File: src/rtl/speed_ctrl_if.sv
// Signal bundle between the CPU speed controller and its environment.
// The master side drives the button, software strobe and bus-idle; the slave side reports speed status.
interface speed_ctrl_if;
    logic turboSw;
    logic regWr;
    logic regSpeed;
    logic busIdle;
    logic speed;
    logic haltReq;
    logic busy;
    logic speedChg;
    logic timeout;

    modport master (
        output turboSw, regWr, regSpeed, busIdle,
        input  speed, haltReq, busy, speedChg, timeout
    );

    modport slave (
        input  turboSw, regWr, regSpeed, busIdle,
        output speed, haltReq, busy, speedChg, timeout
    );
endinterface

File: src/rtl/speed_ctrl.sv
// CPU speed switch controller: drains the bus, flips SPEED, then holds the CPU while the clock settles.
// Define SPEED_CTRL_TURBO_SW_EN to include the synchronized, debounced front-panel turbo button.
module speed_ctrl #(
    parameter int DEBOUNCE_CYC  = 1000000,
    parameter int SETTLE_CYC    = 16,
    parameter int DRAIN_TIMEOUT = 4096
) (
    input logic          i_clk100m,
    input logic          i_reset,
    speed_ctrl_if.slave  io_bus
);

    localparam int SET_W = (SETTLE_CYC > 1) ? $clog2(SETTLE_CYC) : 1;
    localparam int DRN_W = (DRAIN_TIMEOUT > 1) ? $clog2(DRAIN_TIMEOUT) : 1;
    localparam logic [SET_W-1:0] SET_LAST = SET_W'(SETTLE_CYC - 1);
    localparam logic [DRN_W-1:0] DRN_LAST = DRN_W'(DRAIN_TIMEOUT - 1);

    typedef enum logic [1:0] {
        S_IDLE,
        S_DRAIN,
        S_SWITCH,
        S_SETTLE
    } state_t;

    state_t             r_state;
    state_t             w_stateNext;
    logic               r_speed;
    logic               r_halt;
    logic               r_chg;
    logic               r_timeout;
    logic               r_pending;
    logic               r_target;
    logic               r_idlePair;
    logic [DRN_W-1:0]   r_drainCnt;
    logic [SET_W-1:0]   r_settleCnt;

    logic               w_haltNext;
    logic               w_speedNext;
    logic               w_chgNext;
    logic               w_timeoutSet;
    logic               w_pendClr;
    logic               w_idlePairNext;
    logic [DRN_W-1:0]   w_drainCntNext;
    logic [SET_W-1:0]   w_settleCntNext;
    logic               w_btnRise;

`ifdef SPEED_CTRL_TURBO_SW_EN
    localparam int DEB_W = (DEBOUNCE_CYC > 1) ? $clog2(DEBOUNCE_CYC) : 1;
    localparam logic [DEB_W-1:0] DEB_LAST = DEB_W'(DEBOUNCE_CYC - 1);

    logic               r_sync1;
    logic               r_sync2;
    logic               r_debLevel;
    logic [DEB_W-1:0]   r_debCnt;

    // The level is accepted on the last of DEBOUNCE_CYC consecutive differing samples
    always_ff @(posedge i_clk100m) begin
        if (i_reset) begin
            r_sync1    <= 1'b0;
            r_sync2    <= 1'b0;
            r_debLevel <= 1'b0;
            r_debCnt   <= '0;
        end else begin
            r_sync1 <= io_bus.turboSw;
            r_sync2 <= r_sync1;
            if (r_sync2 != r_debLevel) begin
                if (r_debCnt == DEB_LAST) begin
                    r_debLevel <= r_sync2;
                    r_debCnt   <= '0;
                end else begin
                    r_debCnt <= r_debCnt + DEB_W'(1);
                end
            end else begin
                r_debCnt <= '0;
            end
        end
    end

    assign w_btnRise = r_sync2 && !r_debLevel && (r_debCnt == DEB_LAST);
`else
    assign w_btnRise = 1'b0;
`endif

    always_comb begin
        w_stateNext     = r_state;
        w_haltNext      = r_halt;
        w_speedNext     = r_speed;
        w_chgNext       = 1'b0;
        w_timeoutSet    = 1'b0;
        w_pendClr       = 1'b0;
        w_idlePairNext  = r_idlePair;
        w_drainCntNext  = r_drainCnt;
        w_settleCntNext = r_settleCnt;
        case (r_state)
            S_IDLE: begin
                if (r_pending) begin
                    if (r_target != r_speed) begin
                        w_stateNext    = S_DRAIN;
                        w_haltNext     = 1'b1;
                        w_drainCntNext = '0;
                        w_idlePairNext = 1'b0;
                    end else begin
                        w_pendClr = 1'b1;
                    end
                end
            end
            S_DRAIN: begin
                // A completed idle pair beats a timeout landing on the same cycle
                if (io_bus.busIdle && r_idlePair) begin
                    w_stateNext = S_SWITCH;
                end else if (r_drainCnt == DRN_LAST) begin
                    w_stateNext  = S_IDLE;
                    w_haltNext   = 1'b0;
                    w_timeoutSet = 1'b1;
                    w_pendClr    = 1'b1;
                end else begin
                    w_drainCntNext = r_drainCnt + DRN_W'(1);
                    w_idlePairNext = io_bus.busIdle;
                end
            end
            S_SWITCH: begin
                w_speedNext     = r_target;
                w_chgNext       = (r_target != r_speed);
                w_pendClr       = 1'b1;
                w_stateNext     = S_SETTLE;
                w_settleCntNext = '0;
            end
            S_SETTLE: begin
                if (r_settleCnt == SET_LAST) begin
                    w_stateNext = S_IDLE;
                    w_haltNext  = 1'b0;
                end else begin
                    w_settleCntNext = r_settleCnt + SET_W'(1);
                end
            end
            default: begin
                w_stateNext = S_IDLE;
                w_haltNext  = 1'b0;
            end
        endcase
    end

    // New requests override any clear issued by the FSM in the same cycle
    always_ff @(posedge i_clk100m) begin
        if (i_reset) begin
            r_state     <= S_IDLE;
            r_speed     <= 1'b0;
            r_halt      <= 1'b0;
            r_chg       <= 1'b0;
            r_timeout   <= 1'b0;
            r_pending   <= 1'b0;
            r_target    <= 1'b0;
            r_idlePair  <= 1'b0;
            r_drainCnt  <= '0;
            r_settleCnt <= '0;
        end else begin
            r_state     <= w_stateNext;
            r_speed     <= w_speedNext;
            r_halt      <= w_haltNext;
            r_chg       <= w_chgNext;
            r_idlePair  <= w_idlePairNext;
            r_drainCnt  <= w_drainCntNext;
            r_settleCnt <= w_settleCntNext;
            if (io_bus.regWr) begin
                r_target  <= io_bus.regSpeed;
                r_pending <= 1'b1;
            end else if (w_btnRise) begin
                r_target  <= ~r_target;
                r_pending <= 1'b1;
            end else if (w_pendClr) begin
                r_pending <= 1'b0;
            end
            if (w_timeoutSet) begin
                r_timeout <= 1'b1;
            end else if (io_bus.regWr) begin
                r_timeout <= 1'b0;
            end
        end
    end

    assign io_bus.speed    = r_speed;
    assign io_bus.haltReq  = r_halt;
    assign io_bus.busy     = (r_state != S_IDLE);
    assign io_bus.speedChg = r_chg;
    assign io_bus.timeout  = r_timeout;

endmodule

File: src/flat_wrapper.sv
// flat-port wrapper written by rule: the top's interface ports become plain ports
module speed_ctrl_flat 
#(
    parameter int DEBOUNCE_CYC  = 1000000,
    parameter int SETTLE_CYC    = 16,
    parameter int DRAIN_TIMEOUT = 4096
)
  (i_clk100m, i_reset, io_bus_turboSw, io_bus_regWr, io_bus_regSpeed, io_bus_busIdle, io_bus_speed, io_bus_haltReq, io_bus_busy, io_bus_speedChg, io_bus_timeout);
  speed_ctrl_if io_bus_i ();
  input logic i_clk100m;
  input logic i_reset;
  input wire logic [$bits(io_bus_i.turboSw)-1:0] io_bus_turboSw;
  input wire logic [$bits(io_bus_i.regWr)-1:0] io_bus_regWr;
  input wire logic [$bits(io_bus_i.regSpeed)-1:0] io_bus_regSpeed;
  input wire logic [$bits(io_bus_i.busIdle)-1:0] io_bus_busIdle;
  output wire logic [$bits(io_bus_i.speed)-1:0] io_bus_speed;
  output wire logic [$bits(io_bus_i.haltReq)-1:0] io_bus_haltReq;
  output wire logic [$bits(io_bus_i.busy)-1:0] io_bus_busy;
  output wire logic [$bits(io_bus_i.speedChg)-1:0] io_bus_speedChg;
  output wire logic [$bits(io_bus_i.timeout)-1:0] io_bus_timeout;
  assign io_bus_i.turboSw = io_bus_turboSw;
  assign io_bus_i.regWr = io_bus_regWr;
  assign io_bus_i.regSpeed = io_bus_regSpeed;
  assign io_bus_i.busIdle = io_bus_busIdle;
  assign io_bus_speed = io_bus_i.speed;
  assign io_bus_haltReq = io_bus_i.haltReq;
  assign io_bus_busy = io_bus_i.busy;
  assign io_bus_speedChg = io_bus_i.speedChg;
  assign io_bus_timeout = io_bus_i.timeout;
  speed_ctrl #(.DEBOUNCE_CYC(DEBOUNCE_CYC), .SETTLE_CYC(SETTLE_CYC), .DRAIN_TIMEOUT(DRAIN_TIMEOUT)) u_core (.i_clk100m(i_clk100m), .i_reset(i_reset), .io_bus(io_bus_i));
endmodule
File: config.mk
export PLATFORM = asap7
export DESIGN_NAME = speed_ctrl_flat
export DESIGN_NICKNAME = d
export VERILOG_FILES = /design/src/rtl/speed_ctrl_if.sv /design/src/rtl/speed_ctrl.sv /design/src/flat_wrapper.sv
export SDC_FILE = /design/constraint.sdc
export NUM_CORES = 1
export LEC_CHECK = 0
export BUFFER_PORTS_ARGS = -buffer_cell BUFx4_ASAP7_75t_R
export CAP_MARGIN = 30
export CORE_UTILIZATION = 54
export CORNER = TC
export CTS_CLUSTER_DIAMETER = 40
export DETAILED_ROUTE_END_ITERATION = 10
export PLACE_DENSITY_LB_ADDON = 0.3
export SETUP_SLACK_MARGIN = 2.0
export SYNTH_ARGS = -nofsm -noshare
export SYNTH_HDL_FRONTEND = slang
export SYNTH_SLANG_ARGS = --single-unit
File: constraint.sdc
# times in ps, capacitances in fF
create_clock -name i_clk100m -period 360 [get_ports i_clk100m]
set_input_delay 36 -clock i_clk100m [delete_from_list [all_inputs] [get_ports i_clk100m]]
set_output_delay 36 -clock i_clk100m [all_outputs]
set_load 2 [all_outputs]
==> flow_summary_export.csv, run 1 <==
group,metric,value,unit
clocking,cts.sinks,25,
critical_path,max_stage_delay,77,ps
floorplanning,design.die.area,62.5,um2
synthesis,avgSynthCellArea,0.125,um2
critical_path,cp.buffers_inverters,0,
clocking,path_clk_slew,44,ps
critical_path,critical-path-top-delay-family,"simple AND/OR/NAND/NOR gates",
sta,drv_slew,0,
critical_path,cp_slowest_cell,"DFFHQNx1",
critical_path,r2r-start,"u_core.r_drainCnt[0]$_SDFFE_PP0P_",
critical_path,r2r_end,"u_core.r_drainCnt[10]$_SDFFE_PP0P_",
layout,mostFrequentLayoutCells,"25 x DFFHQNx1, 23 x INVx1, 12 x AO21x1",
global_route,grt.total_usage,0.0670,
critical_path,cp_cell_sequence,"OR4x2 -> OR3x1 -> AOI21x1 -> OR4x2 -> AND3x1",
synthesis,yosysSeqAreaShare,0.387,
sta,tightest_slew,112,ps
synthesis,synth_comb_area_leader,"compound AO/OA/AOI/OAI gates",
layout,drive_above_1_share,0.288,
synthesis,synth_xor_area_frac,0.0170,
sta,slew_headroom,0.648,
power,peakVddDrop,0.00454,V
floorplanning,pin_count,11,
layout,final_nets,167,
critical_path,endpoint_kind,"register",
critical_path,r2r_cells,5,
sta,rsz0062_at_grt,"false",
critical_path,regToRegSetupSlack,53,ps
status,status,"completed",
sta,fmax,3260,MHz
route,totalWireLength,302,um
sta,timing.hold.ws,13.0,ps
synthesis,synth_compound_area_frac,0.269,
critical_path,setup.worst_path.start,"u_core.r_drainCnt[0]$_SDFFE_PP0P_",
job,max_cap_viol_count,0,
route,antenna_left,0,
clocking,root_buffer,"BUFx2",
global_route,grt_max_degree,18,
layout,register_area,7.29,um2
critical_path,worst-path-stages,5,
critical_path,worstPathMaxFanout,11,
route,wl_m3,155,um
clocking,htreeDepth,1,
power,p_per_area,6830,nW/um2
layout,synthToLayoutAreaGrowth,11.7,%
clocking,cts_buffers,3,
synthesis,synth_warnings,1,
synthesis,syn_inst,151,
sta,min_period,307,ps
synthesis,syn_area,18.8,um2
sta,finClkSkew,5.35,ps
route,drc,0,
synthesis,synthAdderAreaFrac,0,
synthesis,ys_seq_elements,25,
clocking,cts_hold_buf,1,
sta,finalSetupViolCount,0,
clocking,cts_setup_buffers,0,
clocking,cts_buffer_depth,2,
clocking,cts_tree,"built",
min_path,hold_path_class,"in -> reg",
layout,diodes,0,
floorplanning,start_util,0.569,
critical_path,crit_arrival,350,ps
clocking,cts_resized,0,
global_route,overflow,0,
synthesis,synth_simple_gate_area_share,0.242,
route,num_vias,1315,
global_route,grt_first_pass_wirelength,534,um
floorplanning,rows,21,
route,wl_per_cell,1.50,um
route,routed-wl-m4,23,um
power,p_leak,0.0191,uW
route,via_per_inst,6.51,
sta,hold_violations,0,
floorplanning,fp.dieH,7.90,um
layout,final_common_cell,"DFFHQNx1",
sta,period_share,0.852,
route,firstDrtPassIters,3,
layout,num-fill-cells,182,
critical_path,crit_type,"reg -> reg",
place,io_buffer_count,9,
critical_path,crit_top_cell,"OR4x2",
floorplanning,core-area,33.1,um2
synthesis,synth_nets,157,
critical_path,critPathRequiredTime,403,ps
global_route,grt_pass1_vias,1297,
critical_path,crit_path_end,"u_core.r_drainCnt[10]$_SDFFE_PP0P_",
route,drtIter0Drc,39,
critical_path,start_kind,"register",
sta,tns,0,ps
route,wl_m2,115,um
synthesis,synth.distinct_cells,30,
place,gp_congestion,0.480,
floorplanning,chipWidth,7.90,um
clocking,clk_latency,51,ps
layout,multiInputGateArea,9.94,um2
place,hpwlAfterDp,235,um
## worst reg2reg max path, delay by kind of cell, from the launching register on
family | cells | stage delay [ps]
AO/OA/AOI/OAI | 1 | 49
flip-flops | 1 | 77
AND/OR/NAND/NOR | 4 | 174
## per-stage QoR
step | std cells | setup WS, ps | area [um2] | total power [uW] | util
2_1_floorplan | 151 | 86.0 | 18.8 | 99.8 | -
3_3_place_gp | 197 | 57.5 | 20.5 | 102 | 0.621
3_5_place_dp | 197 | 53.9 | 20.5 | 102 | 0.621
4_1_cts | 202 | 54.5 | 21.0 | 144 | 0.636
5_1_grt | 202 | 43.4 | 21.0 | 147 | 0.636
6_report | 202 | 53.3 | 21.0 | 144 | 0.636
## cell families after synthesis
| kind of cell | Yosys count |
|---|---|
| compound gates | 45 |
| buf+inv | 30 |
| simple gates | 49 |
| xor+xnor | 2 |
| flops | 25 |
## how the worst min path moves through the flow
| stage | depth (start not counted) | start | endpoint | slack [ps] |
|---|---|---|---|---|
| after CTS | 2 | io_bus_regWr | u_core.r_pending$_SDFFE_PP0P_ | 13 |
| after detailed placement | 1 | u_core.io_bus.haltReq$_SDFFE_PP0P_ | u_core.io_bus.haltReq$_SDFFE_PP0P_ | 54 |
| after global placement | 1 | u_core.io_bus.haltReq$_SDFFE_PP0P_ | u_core.io_bus.haltReq$_SDFFE_PP0P_ | 54 |
| after global routing | 2 | io_bus_regWr | u_core.r_pending$_SDFFE_PP0P_ | 10 |
| after floorplan | 1 | io_bus_regWr | u_core.r_pending$_SDFFE_PP0P_ | 47 |
| final | 2 | io_bus_regWr | u_core.r_pending$_SDFFE_PP0P_ | 13 |
## cell usage after synthesis (all sizes together)
cell,count,area share
OA21,7,0.038
AOI211,1,0.0093
AO21,12,0.056
AO32,2,0.012
XNOR2,1,0.0085
OR3,8,0.038
NAND2,5,0.023
AND4,1,0.0062
OR2,1,0.0046
OAI22,1,0.0077
DFFHQN,25,0.39
AO211,1,0.012
INV,24,0.057
OR4,9,0.051
BUF,6,0.028
AOI21,5,0.031
AND3,11,0.053
NOR2,8,0.037
XOR2,1,0.0085
OA211,7,0.043
OR5,1,0.0062
OAI21,7,0.043
AND2,5,0.023
AO221,2,0.015
## area by class of cell
type / instances / share of cell area
timing repair buffer: 11 / 0.0513
inverter: 24 / 0.0506
clock buffer: 4 / 0.0201
multi-input combinational: 96 / 0.473
tap: 42 / 0.0583
sequential: 25 / 0.347
## routing by layer
metal,vias to the layer above,track usage,part of all wire
M1,545,-,-
M2,691,0.150,0.38
M3,67,0.140,0.51
M4,12,0.0131,0.076
M5,0,0.0221,0.026
M6,0,0,0
M7,-,0,0
## report_power, final
group | switching, uW | internal (uW) | total [uW]
combinational | 7.44 | 6.30 | 13.8
sequential | 1.52 | 83.0 | 84.5
clock | 25.0 | 20.3 | 45.3
## state kept, by name, indices dropped and copies added, names as in the netlist
| register | flops |
|---|---|
| u_core.r_pending | 1 |
| u_core.r_target | 1 |
| u_core.r_settleCnt | 4 |
| u_core.io_bus.speedChg | 1 |
| u_core.io_bus.haltReq | 1 |
| u_core.io_bus.timeout | 1 |
| u_core.r_state | 2 |
| u_core.r_drainCnt | 12 |
| u_core.io_bus.speed | 1 |
| u_core.r_idlePair | 1 |
No activity file was read; power rests on OpenSTA's default activity.
==> inputs of run 2 (changes only) <==
--- a/config.mk
+++ b/config.mk
@@ -7,6 +7,7 @@
 export LEC_CHECK = 0
 export BUFFER_PORTS_ARGS = -buffer_cell BUFx4_ASAP7_75t_R
 export CAP_MARGIN = 30
+export CORE_ASPECT_RATIO = 2
 export CORE_UTILIZATION = 54
 export CORNER = TC
 export CTS_CLUSTER_DIAMETER = 40
==> run 2 against run 1 <==
Die area rose by 2.3%. Register-to-register slack lost 5 ps. Sequential power hardly changed. Sequential share of layout area shrank 0.71 points. Fmax is 1.5% lower. Via count grew 2.1%. Final area is 2.1% higher. First-iteration DRC count shrank 46%. Critical path type unchanged. Largest cell class unchanged. Largest power group unchanged.
==> flow_summary_export.csv, run 2 (synthesis gave the netlist of run 1 again) <==
group,metric,value,unit
place,io_buffer_count,9,
floorplanning,fp.dieH,10.3,um
sta,slew_headroom,0.643,
min_path,holdCritStartpoint,"io_bus_regWr",
layout,final_cell_area,21.5,um2
power,p_switching,34.0,uW
layout,diodes,0,
route,antenna_left,0,
clocking,root_buffer,"BUFx2",
sta,drv_slew,0,
sta,finalSetupViolCount,0,
place,dpl_cell_area,21.0,um2
clocking,cts_buffers,3,
layout,num-fill-cells,193,
layout,top_regs,"u_core.r_drainCnt: 12 flops, u_core.r_settleCnt: 4 flops, u_core.r_state: 2 flops",
sta,tightest_slew,114,ps
layout,multiInputGateArea,9.94,um2
clocking,cts_resized,0,
floorplanning,pin_count,11,
critical_path,worstPathMaxFanout,11,
global_route,grt.total_usage,0.0631,
critical_path,r2r_end,"u_core.r_drainCnt[7]$_SDFFE_PP0P_",
power,pwr-share-clk,0.313,
route,drtIter0Drc,21,
clocking,cts_buffer_depth,2,
clocking,path_clk_slew,44,ps
status,status,"completed",
layout,drive_above_1_share,0.283,
power,seqPwrFrac,0.589,
layout,regMostFlops,"u_core.r_drainCnt",
power,switching_share,0.237,
power,p_leak,0.0189,uW
layout,synthToLayoutAreaGrowth,14.0,%
clocking,htreeDepth,1,
floorplanning,rows,30,
sta,rsz0062_at_grt,"false",
floorplanning,core-area,33.2,um2
route,totalWireLength,323,um
sta,hold_violations,0,
clocking,cts_setup_buffers,0,
global_route,grt_pass1_vias,1279,
floorplanning,chipWidth,6.17,um
sta,period_share,0.865,
sta,tns,0,ps
critical_path,endpoint_kind,"register",
layout,register_area,7.29,um2
place,hpwlAfterDp,255,um
floorplanning,start_util,0.566,
route,drc,0,
job,max_cap_viol_count,0,
critical_path,crit_arrival,350,ps
critical_path,crit_type,"reg -> reg",
critical_path,critPathRequiredTime,399,ps
route,wl_per_cell,1.47,um
clocking,cts_hold_buf,0,
clocking,cts.sinks,25,
layout,mostFrequentLayoutCells,"25 x DFFHQNx1, 23 x INVx1, 12 x AO21x1",
min_path,min_to,"u_core.r_pending$_SDFFE_PP0P_",
route,firstDrtPassIters,2,
critical_path,regToRegSetupSlack,49,ps
critical_path,start_kind,"register",
sta,finClkSkew,5.24,ps
power,peakVddDrop,0.00226,V
floorplanning,design.die.area,63.9,um2
min_path,hold_path_depth,2,
layout,final_common_cell,"DFFHQNx1",
power,comb_power_share,0.098,
clocking,clk_latency,50,ps
global_route,overflow,0,
min_path,hold_path_class,"in -> reg",
layout,final_nets,166,
clocking,cts_tree,"built",
sta,fmax,3210,MHz
power,p_int,110,uW
route,via_per_inst,6.13,
route,num_vias,1342,
place,gp_congestion,0.595,
sta,min_period,311,ps
power,p_per_area,6690,nW/um2
power,power.total,144,uW
critical_path,r2r-start,"u_core.r_drainCnt[0]$_SDFFE_PP0P_",
layout,largest_reg_flops,12,
critical_path,r2r_cells,5,
global_route,grt_first_pass_wirelength,519,um
global_route,grt_max_degree,18,
-- run 2: cell types whose count changed in the layout (fill, tap and decap cells not counted) --
| cell | before | now |
|---|---|---|
| BUFx3 | 1 | 0 |
-- run 2: final cells by class --
| class | instances | share of cell area |
|---|---|---|
| clock buffers | 4 | 0.0197 |
| inverters | 24 | 0.0496 |
| multi-input cells | 96 | 0.463 |
| flip-flops and latches | 25 | 0.340 |
| repair buffers | 10 | 0.0462 |
| well taps | 60 | 0.0815 |
-- run 2: how the worst max path moves through the flow --
stage | startpoint | cells past startpoint | slack, ps | endpoint
after global routing | u_core.r_drainCnt[0]$_SDFFE_PP0P_ | 5 | 40 | u_core.r_drainCnt[7]$_SDFFE_PP0P_
after CTS | u_core.r_drainCnt[0]$_SDFFE_PP0P_ | 5 | 50 | u_core.r_drainCnt[7]$_SDFFE_PP0P_
final | u_core.r_drainCnt[0]$_SDFFE_PP0P_ | 5 | 49 | u_core.r_drainCnt[7]$_SDFFE_PP0P_
after detailed placement | u_core.r_drainCnt[0]$_SDFFE_PP0P_ | 5 | 51 | u_core.r_drainCnt[10]$_SDFFE_PP0P_
after floorplan | u_core.r_drainCnt[0]$_SDFFE_PP0P_ | 6 | 86 | u_core.r_drainCnt[7]$_SDFFE_PP0P_
after global placement | u_core.r_drainCnt[0]$_SDFFE_PP0P_ | 5 | 54 | u_core.r_drainCnt[10]$_SDFFE_PP0P_
-- run 2: critical path, cell delays in order (launching register included) --
cell and delay [ps]:
DFFHQNx1 78, OR4x2 64, OR3x1 49, AOI21x1 49
OR4x1 32, AND3x2 27
-- run 2: metal layers --
| layer | wire length [um] | track usage | part of all wire |
|---|---|---|---|
| M7 | 0 | 0 | 0 |
| M6 | 0 | 0 | 0 |
| M5 | 11 | 0.0248 | 0.034 |
| M4 | 11 | 0.00908 | 0.034 |
| M3 | 197 | 0.156 | 0.61 |
| M2 | 103 | 0.106 | 0.32 |
-- run 2: through the flow --
| stage | std cells | utilization | worst slack, ps | hold WS [ps] |
|---|---|---|---|---|
| final | 219 | 0.646 | 48.7 | 10.6 |
| after global routing | 219 | 0.646 | 39.8 | 9.41 |
| after CTS | 218 | 0.643 | 50.0 | 0.863 |
| after detailed placement | 214 | 0.631 | 51.5 | 55.1 |
| after global placement | 214 | 0.631 | 53.7 | 53.3 |
| after floorplan | 151 | - | 86.0 | 46.9 |
-- run 2: power groups by stage --
stage | combinational [uW] | sequential [uW] | clock (uW)
global route | 14.6 | 84.6 | 47.2
global placement | 13.6 | 88.3 | 0
detailed placement | 13.8 | 88.4 | 0
floorplan | 12.0 | 87.8 | 0
CTS | 13.8 | 84.5 | 45.2
finish | 14.1 | 84.5 | 45.0
==> inputs of run 3 (changes only) <==
--- a/config.mk
+++ b/config.mk
@@ -5,6 +5,7 @@
 export SDC_FILE = /design/constraint.sdc
 export NUM_CORES = 1
 export LEC_CHECK = 0
+export ABC_AREA = 1
 export BUFFER_PORTS_ARGS = -buffer_cell BUFx4_ASAP7_75t_R
 export CAP_MARGIN = 30
 export CORE_ASPECT_RATIO = 2
==> run 3 against run 2 <==
Sequential share of layout area down 4.2 points. Synthesized cell count increased by 21%. Non-clock buffer count grew 3. Flip-flop and latch count unchanged. Register-to-register slack improved by 3 ps. Cell count up 18%. Final area is 14% higher. Total power grew 1.1%. Critical path depth increased by 3.
==> flow_summary_export.csv, run 3 <==
group,metric,value,unit
job,max_cap_viol_count,0,
synthesis,syn_area,21.4,um2
critical_path,r2r-start,"u_core.r_drainCnt[0]$_SDFFE_PP0P_",
route,antenna_left,0,
layout,mostFrequentLayoutCells,"29 x INVx1, 26 x NAND2x1, 25 x DFFHQNx1",
synthesis,yosys.area.top_type,"DFFHQNx1",
floorplanning,chipWidth,6.45,um
sta,slew_headroom,0.637,
status,status,"completed",
layout,diodes,0,
floorplanning,pin_count,11,
synthesis,synth_top_area_frac,0.340,
synthesis,synth-main-ff-cell,"DFFHQNx1",
synthesis,synthTopCellsByArea,"DFFHQNx1 34%, AOI21x1 11%, NAND2x1 11%, NOR2x1 7.4%, OAI21x1 6.0%",
min_path,hold_path_class,"in -> reg",
global_route,grt_max_degree,15,
sta,finClkSkew,5.85,ps
place,gp_congestion,0.515,
sta,min_period,308,ps
sta,finalSetupViolCount,0,
route,drtIter0Drc,9,
route,num_vias,1380,
synthesis,synth_common_cells,"29 x INVx1, 26 x NAND2x1, 25 x DFFHQNx1",
layout,top_regs,"u_core.r_drainCnt: 12 flops, u_core.r_settleCnt: 4 flops, u_core.r_state: 2 flops",
route,drc,0,
critical_path,crit_arrival,343,ps
layout,regMostFlops,"u_core.r_drainCnt",
clocking,cts_hold_buf,0,
synthesis,syn_inst,182,
sta,hold_violations,0,
route,routed-wl-m4,14,um
layout,largest_reg_flops,12,
floorplanning,start_util,0.567,
layout,drive_above_1_share,0.216,
layout,final_nets,201,
layout,num-fill-cells,221,
clocking,root_buffer,"BUFx2",
global_route,grt_first_pass_wirelength,612,um
clocking,cts_setup_buffers,0,
clocking,cts.sinks,25,
synthesis,synth.distinct_cells,22,
route,totalWireLength,348,um
route,wl_per_cell,1.35,um
clocking,cts_tree,"built",
sta,drv_slew,0,
clocking,htreeDepth,1,
critical_path,setup.worst_path.start,"u_core.r_drainCnt[0]$_SDFFE_PP0P_",
sta,period_share,0.856,
critical_path,worstPathMaxFanout,12,
layout,final_common_cell,"INVx1",
critical_path,crit_type,"reg -> reg",
floorplanning,core-area,37.8,um2
critical_path,endpoint_kind,"register",
clocking,cts_buffer_depth,2,
power,p_leak,0.0213,uW
power,p_per_area,5920,nW/um2
critical_path,cp.buffers_inverters,1,
place,io_buffer_count,9,
min_path,holdCritStartpoint,"i_reset",
sta,rsz0062_at_grt,"false",
place,dp_slack,57.8,ps
synthesis,ys_seq_elements,25,
synthesis,synth_warnings,1,
sta,tightest_slew,116,ps
sta,fmax,3250,MHz
synthesis,synthArstFlopShare,0,
synthesis,yosysSeqAreaShare,0.340,
critical_path,start_kind,"register",
clocking,path_clk_slew,44,ps
critical_path,max_stage_delay,79,ps
synthesis,avgSynthCellArea,0.118,um2
global_route,overflow,0,
global_route,grt_pass1_vias,1506,
route,firstDrtPassIters,2,
sta,timing.hold.ws,8.89,ps
critical_path,critPathRequiredTime,395,ps
sta,setup_ws,52.0,ps
clocking,cts_buffers,3,
critical_path,critical-path-top-delay-family,"simple AND/OR/NAND/NOR gates",
synthesis,synth_nets,188,
synthesis,yosysMostFrequentCell,"INVx1",
sta,tns,0,ps
global_route,grt.total_usage,0.0658,
place,hpwlAfterDp,297,um
critical_path,cp_cell_sequence,"NOR2x2 -> NAND2x2 -> NOR2x2 -> NAND2x2 -> OAI21x1 -> INVx2 -> NAND2x1 -> AOI21x1",
critical_path,cp_slowest_cell,"DFFHQNx1",
route,wl_m2,110,um
critical_path,regToRegSetupSlack,52,ps
layout,synthToLayoutAreaGrowth,14.5,%
route,via_per_inst,5.35,
floorplanning,design.die.area,70.4,um2
power,peakVddDrop,0.00248,V
route,wl_m3,217,um
layout,stdcell_count,258,
place,dp.cells,254,
floorplanning,rows,32,
clocking,cts_resized,0,
clocking,clk_latency,51,ps
floorplanning,fp.dieH,10.9,um
## run 3: stage by stage
stage	util	total power (uW)	instance area (um2)
final	0.649	145	24.5
after global routing	0.649	149	24.5
after CTS	0.649	146	24.5
after detailed placement	0.638	104	24.1
after global placement	0.638	104	24.1
after floorplan	-	101	21.4
## run 3: power by group
part           internal [uW]  total, uW  switching [uW]
Combinational           5.84       16.2            10.4
Sequential              82.7       84.0            1.21
Clock                   20.3       44.9            24.6
## run 3: path summary, 6_finish.rpt
check | to | cells after the start
worst max-delay path | u_core.r_drainCnt[2]$_SDFFE_PP0P_ | 8
worst min-delay path | u_core.r_idlePair$_SDFFE_PP0P_ | 2
worst max register to register | u_core.r_drainCnt[2]$_SDFFE_PP0P_ | 8
worst min register to register | u_core.io_bus.speed$_SDFFE_PP0P_ | 1
## run 3: cell families (layout without fill, tap and decap cells)
| logic type | Yosys count | in the layout | synth area share |
|---|---|---|---|
| AOI/OAI and AO/OA | 49 | 49 | 0.252 |
| and+or+nand+nor | 70 | 70 | 0.307 |
| buffers and inverters | 36 | 48 | 0.0858 |
| xor gates and xnor gates | 2 | 2 | 0.0150 |
| DFF | 25 | 25 | 0.340 |
## run 3: final cells by class
type                       count  area (um2)  area share
multi-input combinational    121        12.3       0.501
sequential                    25        7.29       0.297
tap                           64        1.87      0.0761
inverter                      31        1.39      0.0565
timing repair buffer          13        1.27      0.0517
clock buffer                   4       0.423      0.0172
## run 3: routing by layer
| layer | up-vias | track usage | part of all wire |
|---|---|---|---|
| M2 | 732 | 0.109 | 0.32 |
| M7 | - | 0 | 0 |
| M6 | 0 | 0 | 0 |
| M4 | 5 | 0.0120 | 0.040 |
| M1 | 600 | - | - |
| M5 | 0 | 0.0190 | 0.017 |
| M3 | 43 | 0.169 | 0.62 |
